File: src/rtl/mem_arb_pkg.sv
// Shared types and constants for the CPU-to-DDR memory arbiter.
// Optional build macro used by the arbiter: MEM_ARB_ROUND_ROBIN_EN.
package mem_arb_pkg;

    typedef enum logic [1:0] {
        IDLE   = 2'd0,
        ISSUE  = 2'd1,
        RDWAIT = 2'd2,
        ACK    = 2'd3
    } state_t;

    localparam logic PORT_IF = 1'b0;
    localparam logic PORT_D  = 1'b1;

    localparam int LANES  = 4;
    localparam int LANE_W = 2;
    localparam int BE_W   = 16;

    // Byte enables covering one 32-bit lane of the 128-bit line.
    function automatic logic [BE_W-1:0] write_be(input logic [LANE_W-1:0] lane);
        return 16'h000F << {lane, 2'b00};
    endfunction

endpackage

File: src/rtl/mem_arb_pick.sv
// Two-way requester picker for the memory arbiter.
// MEM_ARB_ROUND_ROBIN_EN defined: ties go to the port not served last.
// MEM_ARB_ROUND_ROBIN_EN undefined: the data port always wins ties.
module mem_arb_pick
    import mem_arb_pkg::*;
(
    input  logic if_req,
    input  logic d_req,
    input  logic last_grant,
    output logic winner,
    output logic valid
);

    // Choose the winning port among the active requests
    always_comb begin
        valid  = if_req | d_req;
        winner = PORT_D;
        if (if_req && d_req) begin
`ifdef MEM_ARB_ROUND_ROBIN_EN
            winner = (last_grant == PORT_D) ? PORT_IF : PORT_D;
`else
            winner = PORT_D;
`endif
        end else if (if_req) begin
            winner = PORT_IF;
        end else begin
            winner = PORT_D;
        end
    end

`ifndef MEM_ARB_ROUND_ROBIN_EN
    logic unused_s;
    assign unused_s = last_grant;
`endif

endmodule

File: src/rtl/mem_arbiter.sv
// Shares one Avalon-MM DDR port (128-bit lines) between the CPU fetch port
// and the CPU load/store port. One transaction at a time, req/ack per port.
// Build macro: MEM_ARB_ROUND_ROBIN_EN selects round-robin tie breaking;
// without it the data port has fixed priority.
module mem_arbiter
    import mem_arb_pkg::*;
#(
    parameter int RAM_ADDR_W = 26,
    parameter int RAM_DATA_W = 128,
    parameter int ADDR_W     = 32,
    parameter int DATA_W     = 32
) (
    input  logic                  iCLK,
    input  logic                  iRST,
    input  logic                  if_req,
    input  logic [ADDR_W-1:0]     if_addr,
    output logic [DATA_W-1:0]     if_rdata,
    output logic                  if_ack,
    input  logic                  d_req,
    input  logic                  d_we,
    input  logic [ADDR_W-1:0]     d_addr,
    input  logic [DATA_W-1:0]     d_wdata,
    output logic [DATA_W-1:0]     d_rdata,
    output logic                  d_ack,
    output logic                  busy,
    input  logic                  avl_wait,
    input  logic                  avl_readdatavalid,
    input  logic [RAM_DATA_W-1:0] avl_readdata,
    output logic                  avl_read,
    output logic                  avl_write,
    output logic [RAM_ADDR_W-1:0] avl_address,
    output logic [RAM_DATA_W-1:0] avl_writedata,
    output logic [BE_W-1:0]       avl_byteenable
);

    state_t state_r, state_next_s;

    logic pick_valid_s, pick_id_s, last_grant_s;
    logic grant_r, we_r;
    logic [LANE_W-1:0] lane_r;

    logic              sel_we_s;
    logic [ADDR_W-1:0] sel_addr_s;
    logic [DATA_W-1:0] sel_wdata_s;
    logic [LANE_W-1:0] sel_lane_s;
    logic [DATA_W-1:0] rd_word_s;

    logic                  avl_read_next_s, avl_write_next_s;
    logic [RAM_ADDR_W-1:0] avl_address_next_s;
    logic [RAM_DATA_W-1:0] avl_writedata_next_s;
    logic [BE_W-1:0]       avl_byteenable_next_s;
    logic                  if_ack_next_s, d_ack_next_s;
    logic [DATA_W-1:0]     if_rdata_next_s, d_rdata_next_s;

    logic grant_now_s;
    assign grant_now_s = (state_r == IDLE) && pick_valid_s;

`ifdef MEM_ARB_ROUND_ROBIN_EN
    logic last_grant_r;

    // Remember the port served last so simultaneous requests alternate
    always_ff @(posedge iCLK or posedge iRST) begin
        if (iRST) begin
            last_grant_r <= PORT_D;
        end else if (grant_now_s) begin
            last_grant_r <= pick_id_s;
        end else begin
            last_grant_r <= last_grant_r;
        end
    end
    assign last_grant_s = last_grant_r;
`else
    assign last_grant_s = PORT_D;
`endif

    mem_arb_pick u_pick (
        .if_req     (if_req),
        .d_req      (d_req),
        .last_grant (last_grant_s),
        .winner     (pick_id_s),
        .valid      (pick_valid_s)
    );

    // Steer the winning requester's fields toward the grant latch
    always_comb begin
        if (pick_id_s == PORT_D) begin
            sel_we_s    = d_we;
            sel_addr_s  = d_addr;
            sel_wdata_s = d_wdata;
        end else begin
            sel_we_s    = 1'b0;
            sel_addr_s  = if_addr;
            sel_wdata_s = {DATA_W{1'b0}};
        end
    end

    assign sel_lane_s = sel_addr_s[3:2];
    assign rd_word_s  = avl_readdata[DATA_W*lane_r +: DATA_W];

    // Byte offset and bits above the line address are not used
    logic unused_s;
    assign unused_s = ^{sel_addr_s[1:0], sel_addr_s[ADDR_W-1:RAM_ADDR_W+4]};

    // Latch who was granted and the shape of its access
    always_ff @(posedge iCLK or posedge iRST) begin
        if (iRST) begin
            grant_r <= PORT_IF;
            we_r    <= 1'b0;
            lane_r  <= {LANE_W{1'b0}};
        end else if (grant_now_s) begin
            grant_r <= pick_id_s;
            we_r    <= sel_we_s;
            lane_r  <= sel_lane_s;
        end else begin
            grant_r <= grant_r;
            we_r    <= we_r;
            lane_r  <= lane_r;
        end
    end

    // State register
    always_ff @(posedge iCLK or posedge iRST) begin
        if (iRST) begin
            state_r <= IDLE;
        end else begin
            state_r <= state_next_s;
        end
    end

    // Next-state logic: grant, wait for acceptance, wait for read data, ack
    always_comb begin
        state_next_s = state_r;
        case (state_r)
            IDLE:    state_next_s = pick_valid_s ? ISSUE : IDLE;
            ISSUE: begin
                if (!avl_wait) begin
                    state_next_s = we_r ? ACK : RDWAIT;
                end else begin
                    state_next_s = ISSUE;
                end
            end
            RDWAIT:  state_next_s = avl_readdatavalid ? ACK : RDWAIT;
            ACK:     state_next_s = IDLE;
            default: state_next_s = IDLE;
        endcase
    end

    // Next values of the registered outputs for the current state
    always_comb begin
        avl_read_next_s       = avl_read;
        avl_write_next_s      = avl_write;
        avl_address_next_s    = avl_address;
        avl_writedata_next_s  = avl_writedata;
        avl_byteenable_next_s = avl_byteenable;
        if_ack_next_s         = 1'b0;
        d_ack_next_s          = 1'b0;
        if_rdata_next_s       = if_rdata;
        d_rdata_next_s        = d_rdata;
        case (state_r)
            IDLE: begin
                if (pick_valid_s) begin
                    avl_read_next_s       = ~sel_we_s;
                    avl_write_next_s      = sel_we_s;
                    avl_address_next_s    = sel_addr_s[RAM_ADDR_W+3:4];
                    avl_writedata_next_s  = {LANES{sel_wdata_s}};
                    avl_byteenable_next_s = sel_we_s ? write_be(sel_lane_s) : {BE_W{1'b1}};
                end else begin
                    avl_read_next_s  = 1'b0;
                    avl_write_next_s = 1'b0;
                end
            end
            ISSUE: begin
                if (!avl_wait) begin
                    avl_read_next_s  = 1'b0;
                    avl_write_next_s = 1'b0;
                    if (we_r) begin
                        if_ack_next_s = (grant_r == PORT_IF);
                        d_ack_next_s  = (grant_r == PORT_D);
                    end else begin
                        if_ack_next_s = 1'b0;
                        d_ack_next_s  = 1'b0;
                    end
                end else begin
                    avl_read_next_s  = avl_read;
                    avl_write_next_s = avl_write;
                end
            end
            RDWAIT: begin
                if (avl_readdatavalid) begin
                    if (grant_r == PORT_IF) begin
                        if_rdata_next_s = rd_word_s;
                        if_ack_next_s   = 1'b1;
                    end else begin
                        d_rdata_next_s  = rd_word_s;
                        d_ack_next_s    = 1'b1;
                    end
                end else begin
                    if_ack_next_s = 1'b0;
                    d_ack_next_s  = 1'b0;
                end
            end
            ACK: begin
                avl_read_next_s  = 1'b0;
                avl_write_next_s = 1'b0;
            end
            default: begin
                avl_read_next_s  = 1'b0;
                avl_write_next_s = 1'b0;
            end
        endcase
    end

    // Output registers; reset abandons any transaction in flight
    always_ff @(posedge iCLK or posedge iRST) begin
        if (iRST) begin
            avl_read       <= 1'b0;
            avl_write      <= 1'b0;
            avl_address    <= {RAM_ADDR_W{1'b0}};
            avl_writedata  <= {RAM_DATA_W{1'b0}};
            avl_byteenable <= {BE_W{1'b0}};
            if_ack         <= 1'b0;
            d_ack          <= 1'b0;
            if_rdata       <= {DATA_W{1'b0}};
            d_rdata        <= {DATA_W{1'b0}};
            busy           <= 1'b0;
        end else begin
            avl_read       <= avl_read_next_s;
            avl_write      <= avl_write_next_s;
            avl_address    <= avl_address_next_s;
            avl_writedata  <= avl_writedata_next_s;
            avl_byteenable <= avl_byteenable_next_s;
            if_ack         <= if_ack_next_s;
            d_ack          <= d_ack_next_s;
            if_rdata       <= if_rdata_next_s;
            d_rdata        <= d_rdata_next_s;
            busy           <= (state_next_s != IDLE);
        end
    end

endmodule
File: config.mk
export PLATFORM = asap7
export DESIGN_NAME = mem_arbiter
export DESIGN_NICKNAME = d
export VERILOG_FILES = /design/src/rtl/mem_arb_pkg.sv /design/src/rtl/mem_arb_pick.sv /design/src/rtl/mem_arbiter.sv
export SDC_FILE = /design/constraint.sdc
export NUM_CORES = 1
export LEC_CHECK = 0
export BUFFER_PORTS_ARGS = -buffer_cell BUFx2_ASAP7_75t_R
export CORE_ASPECT_RATIO = 2
export CORE_UTILIZATION = 44
export CORNER = BC
export CTS_CLUSTER_DIAMETER = 50
export DETAILED_ROUTE_END_ITERATION = 10
export PLACE_DENSITY = 0.83
export SLEW_MARGIN = 25
export SYNTH_ARGS = -nofsm -noshare
export SYNTH_HDL_FRONTEND = slang
export SYNTH_SLANG_ARGS = --single-unit
File: constraint.sdc
# times in ps, capacitances in fF
create_clock -name iCLK -period 320 [get_ports iCLK]
set_input_delay 64 -clock iCLK [delete_from_list [all_inputs] [get_ports iCLK]]
set_output_delay 64 -clock iCLK [all_outputs]
set_load 2 [all_outputs]
==> impl_results.md <==
- Antenna Cells: 0
- M3 wire length: 1565 µm
- Largest family of logic cells by synthesized area: compound AO/OA/AOI/OAI gates
- Flops & latches, synth: 137
- I/O Buffers: 461
- MaxCap Viol Count: 0
- CTS clk-pin slew, worst paths: 10 ps
- Post-CTS Setup Inserts: 0
- Routed WL: 3316 µm
- Worst-Margin Slew: 160.2 ps
- Slowest stage delay, CP: 74 ps
- Area of the mapped netlist: 121.2 µm²
- Detailed Route Iter0 Violations: 220
- CP Max Fanout: 33
- Synth Flop Type: DFFASRHQNx1
- Syn_area_per_cell: 0.1267 µm²
- Period utilisation layout: 71.56%
- Post-synthesis sequential area ratio: 42.86%
- Total track usage: 11.38%
- M2 wire length: 1043 µm
- Netlist cell types: 30
- Adder-Cell Fraction of Synth Area: 0%
- Post_cts resized: 0
- Layout overhead on the synthesized area: 32.62%
- Final net count: 1,651
- Global-route wire length before repair: 5004 µm
- Worst Clk Skew: 5.101 ps
- CTS H-tree lvls: 4
- Max Clk Rate: 4367 MHz
- IR drop worst, VDD: 6.365 mV
- Worst skew pair latency: 60 ps
- Unrepaired setup endpoints after global routing: no
- Die Span Y: 25.47 µm
- Most used cell, CP: BUFx6f
- Status: complete, no violations
- CP endpoint: d_rdata[1]$_DFFE_PP0P_
- R2r setup slk: 91 ps
- DR vias: 10,060
- Slowest cell on crit path: DFFASRHQNx1
- Simple-Gate Fraction of Synth Area: 13.24%
- Footprint of the multi-input gates: 47.36 µm²
- Post-Place Cells: 1,573
- TritonRoute pass-1 iters: 4
- Fin cells: 1,605
- Static leakage: 83.50 nW
- # DRC: 0
- Clk root buf: BUFx8
- Die area: 349.7 µm²
- CP Class: reg2reg
- Wire length per cell: 2.066 µm
- R2r startpoint: lane_r[1]$_DFFE_PP0P_
- CTS buffer count: 17
- CP startpoint: lane_r[1]$_DFFE_PP0P_
- TritonCTS clock tree: done
- FF/Latch Area: 51.93 µm²
- CTS hold repair buffers: 0
- Vias in the first global route: 9,715
- Endpoints failing hold: 0
- PwrDens: 29,610 nW/µm²
- Share of layout cells above drive strength 1: 47.80%
- DP HPWL: 2655 µm
- Area leader, netlist: DFFASRHQNx1
- # clock sinks: 137
- Routed length on M4: 496 µm
- Required time worst endpoint: 362 ps
- Fillers: 1,417
- Synth area leaders: DFFASRHQNx1, BUFx2, AO21x1, INVx1, AOI21x1
- Xor and xnor fraction of the mapped netlist area: 0%
- Final Setup Violations: 0
- Asr flop ratio synth: 100.0%
- Core area: 270.8 µm²
- Critical path arrival: 271 ps
- Crit path time final: 229.0 ps
- CTS Buffer Depth: 2
- Total global routing overflow: 0
- Synth top area share: 42.86%
- Slew headroom: 49.92%
- Final setup TNS: 0 ps
- Crit path cell chain: BUFx6f > BUFx6f > NAND2x1 > OA211x2 > AO21x1 > AOI21x1
- Critical Path End Type: register
- Die width: 13.73 µm
- Largest net degree at the start of global routing: 59
- Compound-gate portion of the synthesized area: 25.85%
- Placement row count: 86
- Syn Inst Count: 956
- Boundary pin count: 470
- Starting Density: 44.74%
- Reg2reg path depth: 6
- Crit start category: register
- Hold WC Path Type: in2async
- Library cell with the highest instance count after synthesis: INVx1
- ANT nets after route: 0
- Synth top cells by count: INVx1, BUFx2, DFFASRHQNx1, AO21x1, AND2x2
- Vias/cell: 6.265
- Ys Warns: 1
- Slew Viols, Final: 0
- RR Endpoint: d_rdata[1]$_DFFE_PP0P_
- Gpl congestion: 0.5860
==> power breakdown <==
| group | total [mW] | switching [mW] | internal [mW] |
|---|---|---|---|
| Combinational | 2.62 | 1.41 | 1.21 |
| Sequential | 1.27 | 0.154 | 1.11 |
| Clock | 0.869 | 0.320 | 0.548 |
==> placed cells by master (no fill, tap or decap), drive strengths merged, types with 3 or more instances in the layout <==
cell	netlist	routed
TIEHI	1	137
OR4	3	3
DFFASRHQN	137	137
AOI21	64	64
OA21	33	33
OA211	32	32
AO32	32	32
AO221	3	3
AND3	3	3
OR2	33	33
AOI22	4	4
AND2	68	68
AO21	89	89
OR3	33	33
NOR2	4	4
OAI21	35	35
BUF	170	499
INV	175	187
NAND2	35	35
==> metrics by stage <==
step / hold WS [ps] / cell area, µm² / worst slack, ps / utilization [%] / power (mW)
final: 16.66 / 160.7 / 91.00 / 59.33 / 4.758
after global placement: 38.50 / 153.7 / 90.50 / 56.76 / 3.891
after detailed placement: 39.14 / 153.7 / 89.50 / 56.76 / 3.916
after CTS: 15.73 / 160.7 / 96.96 / 59.33 / 4.791
after floorplan: 37.11 / 127.1 / 0.4057 / - / 3.404
after global routing: 14.19 / 160.7 / 83.80 / 59.33 / 4.929
==> critical path, delay by kind of cell (launching register included) <==
| family | cells | cell delay, ps |
|---|---|---|
| buf+inv | 2 | 51 |
| simple gates | 1 | 10 |
| compound gates | 3 | 59 |
| flops | 1 | 74 |
==> cell families after synthesis <==
logic type	count (synthesis)
AO/OA/AOI/OAI	293
buffers and inverters	345
flip-flops	137
other	1
AND/OR/NAND/NOR	180
==> per-layer routing <==
layer	track usage (%)	up-vias	part of all wire, %
M2	22.21	5175	31
M5	4.664	0	6.4
M7	0	-	0
M4	6.426	216	15
M6	0	0	0
M1	-	3768	-
M3	22.82	897	47
==> how the worst min path moves through the flow <==
stage	from	endpoint	slack (ps)
global route	d_wdata[22]	avl_writedata[118]$_DFFE_PP0P_	14
global placement	avl_byteenable[14]$_DFFE_PP0P_	avl_byteenable[14]$_DFFE_PP0P_	38
finish	iRST	d_rdata[27]$_DFFE_PP0P_	17
detailed placement	avl_byteenable[11]$_DFFE_PP0P_	avl_byteenable[11]$_DFFE_PP0P_	39
floorplan	avl_byteenable[11]$_DFFE_PP0P_	avl_byteenable[11]$_DFFE_PP0P_	37
CTS	d_wdata[19]	avl_writedata[115]$_DFFE_PP0P_	16
==> final cells by class <==
cell class,count,share of cell area [%]
Clock inverter,12,0.6714
Tap cell,172,3.121
Timing Repair Buffer,479,22.18
Inverter,175,4.836
Sequential cell,137,32.32
Multi-Input combinational cell,473,29.47
Clock buffer,20,3.666
Tie cell,137,3.729
==> sequential cells by signal, summed over array words and instances, names as in the netlist <==
register and cells:
avl_address 26, avl_byteenable 4, avl_read 1, avl_write 1, avl_writedata 32, busy 1, d_ack 1, d_rdata 32
grant_r 1, if_ack 1, if_rdata 32, lane_r 2, state_r 2, we_r 1
(Power assumes the default switching activity.)
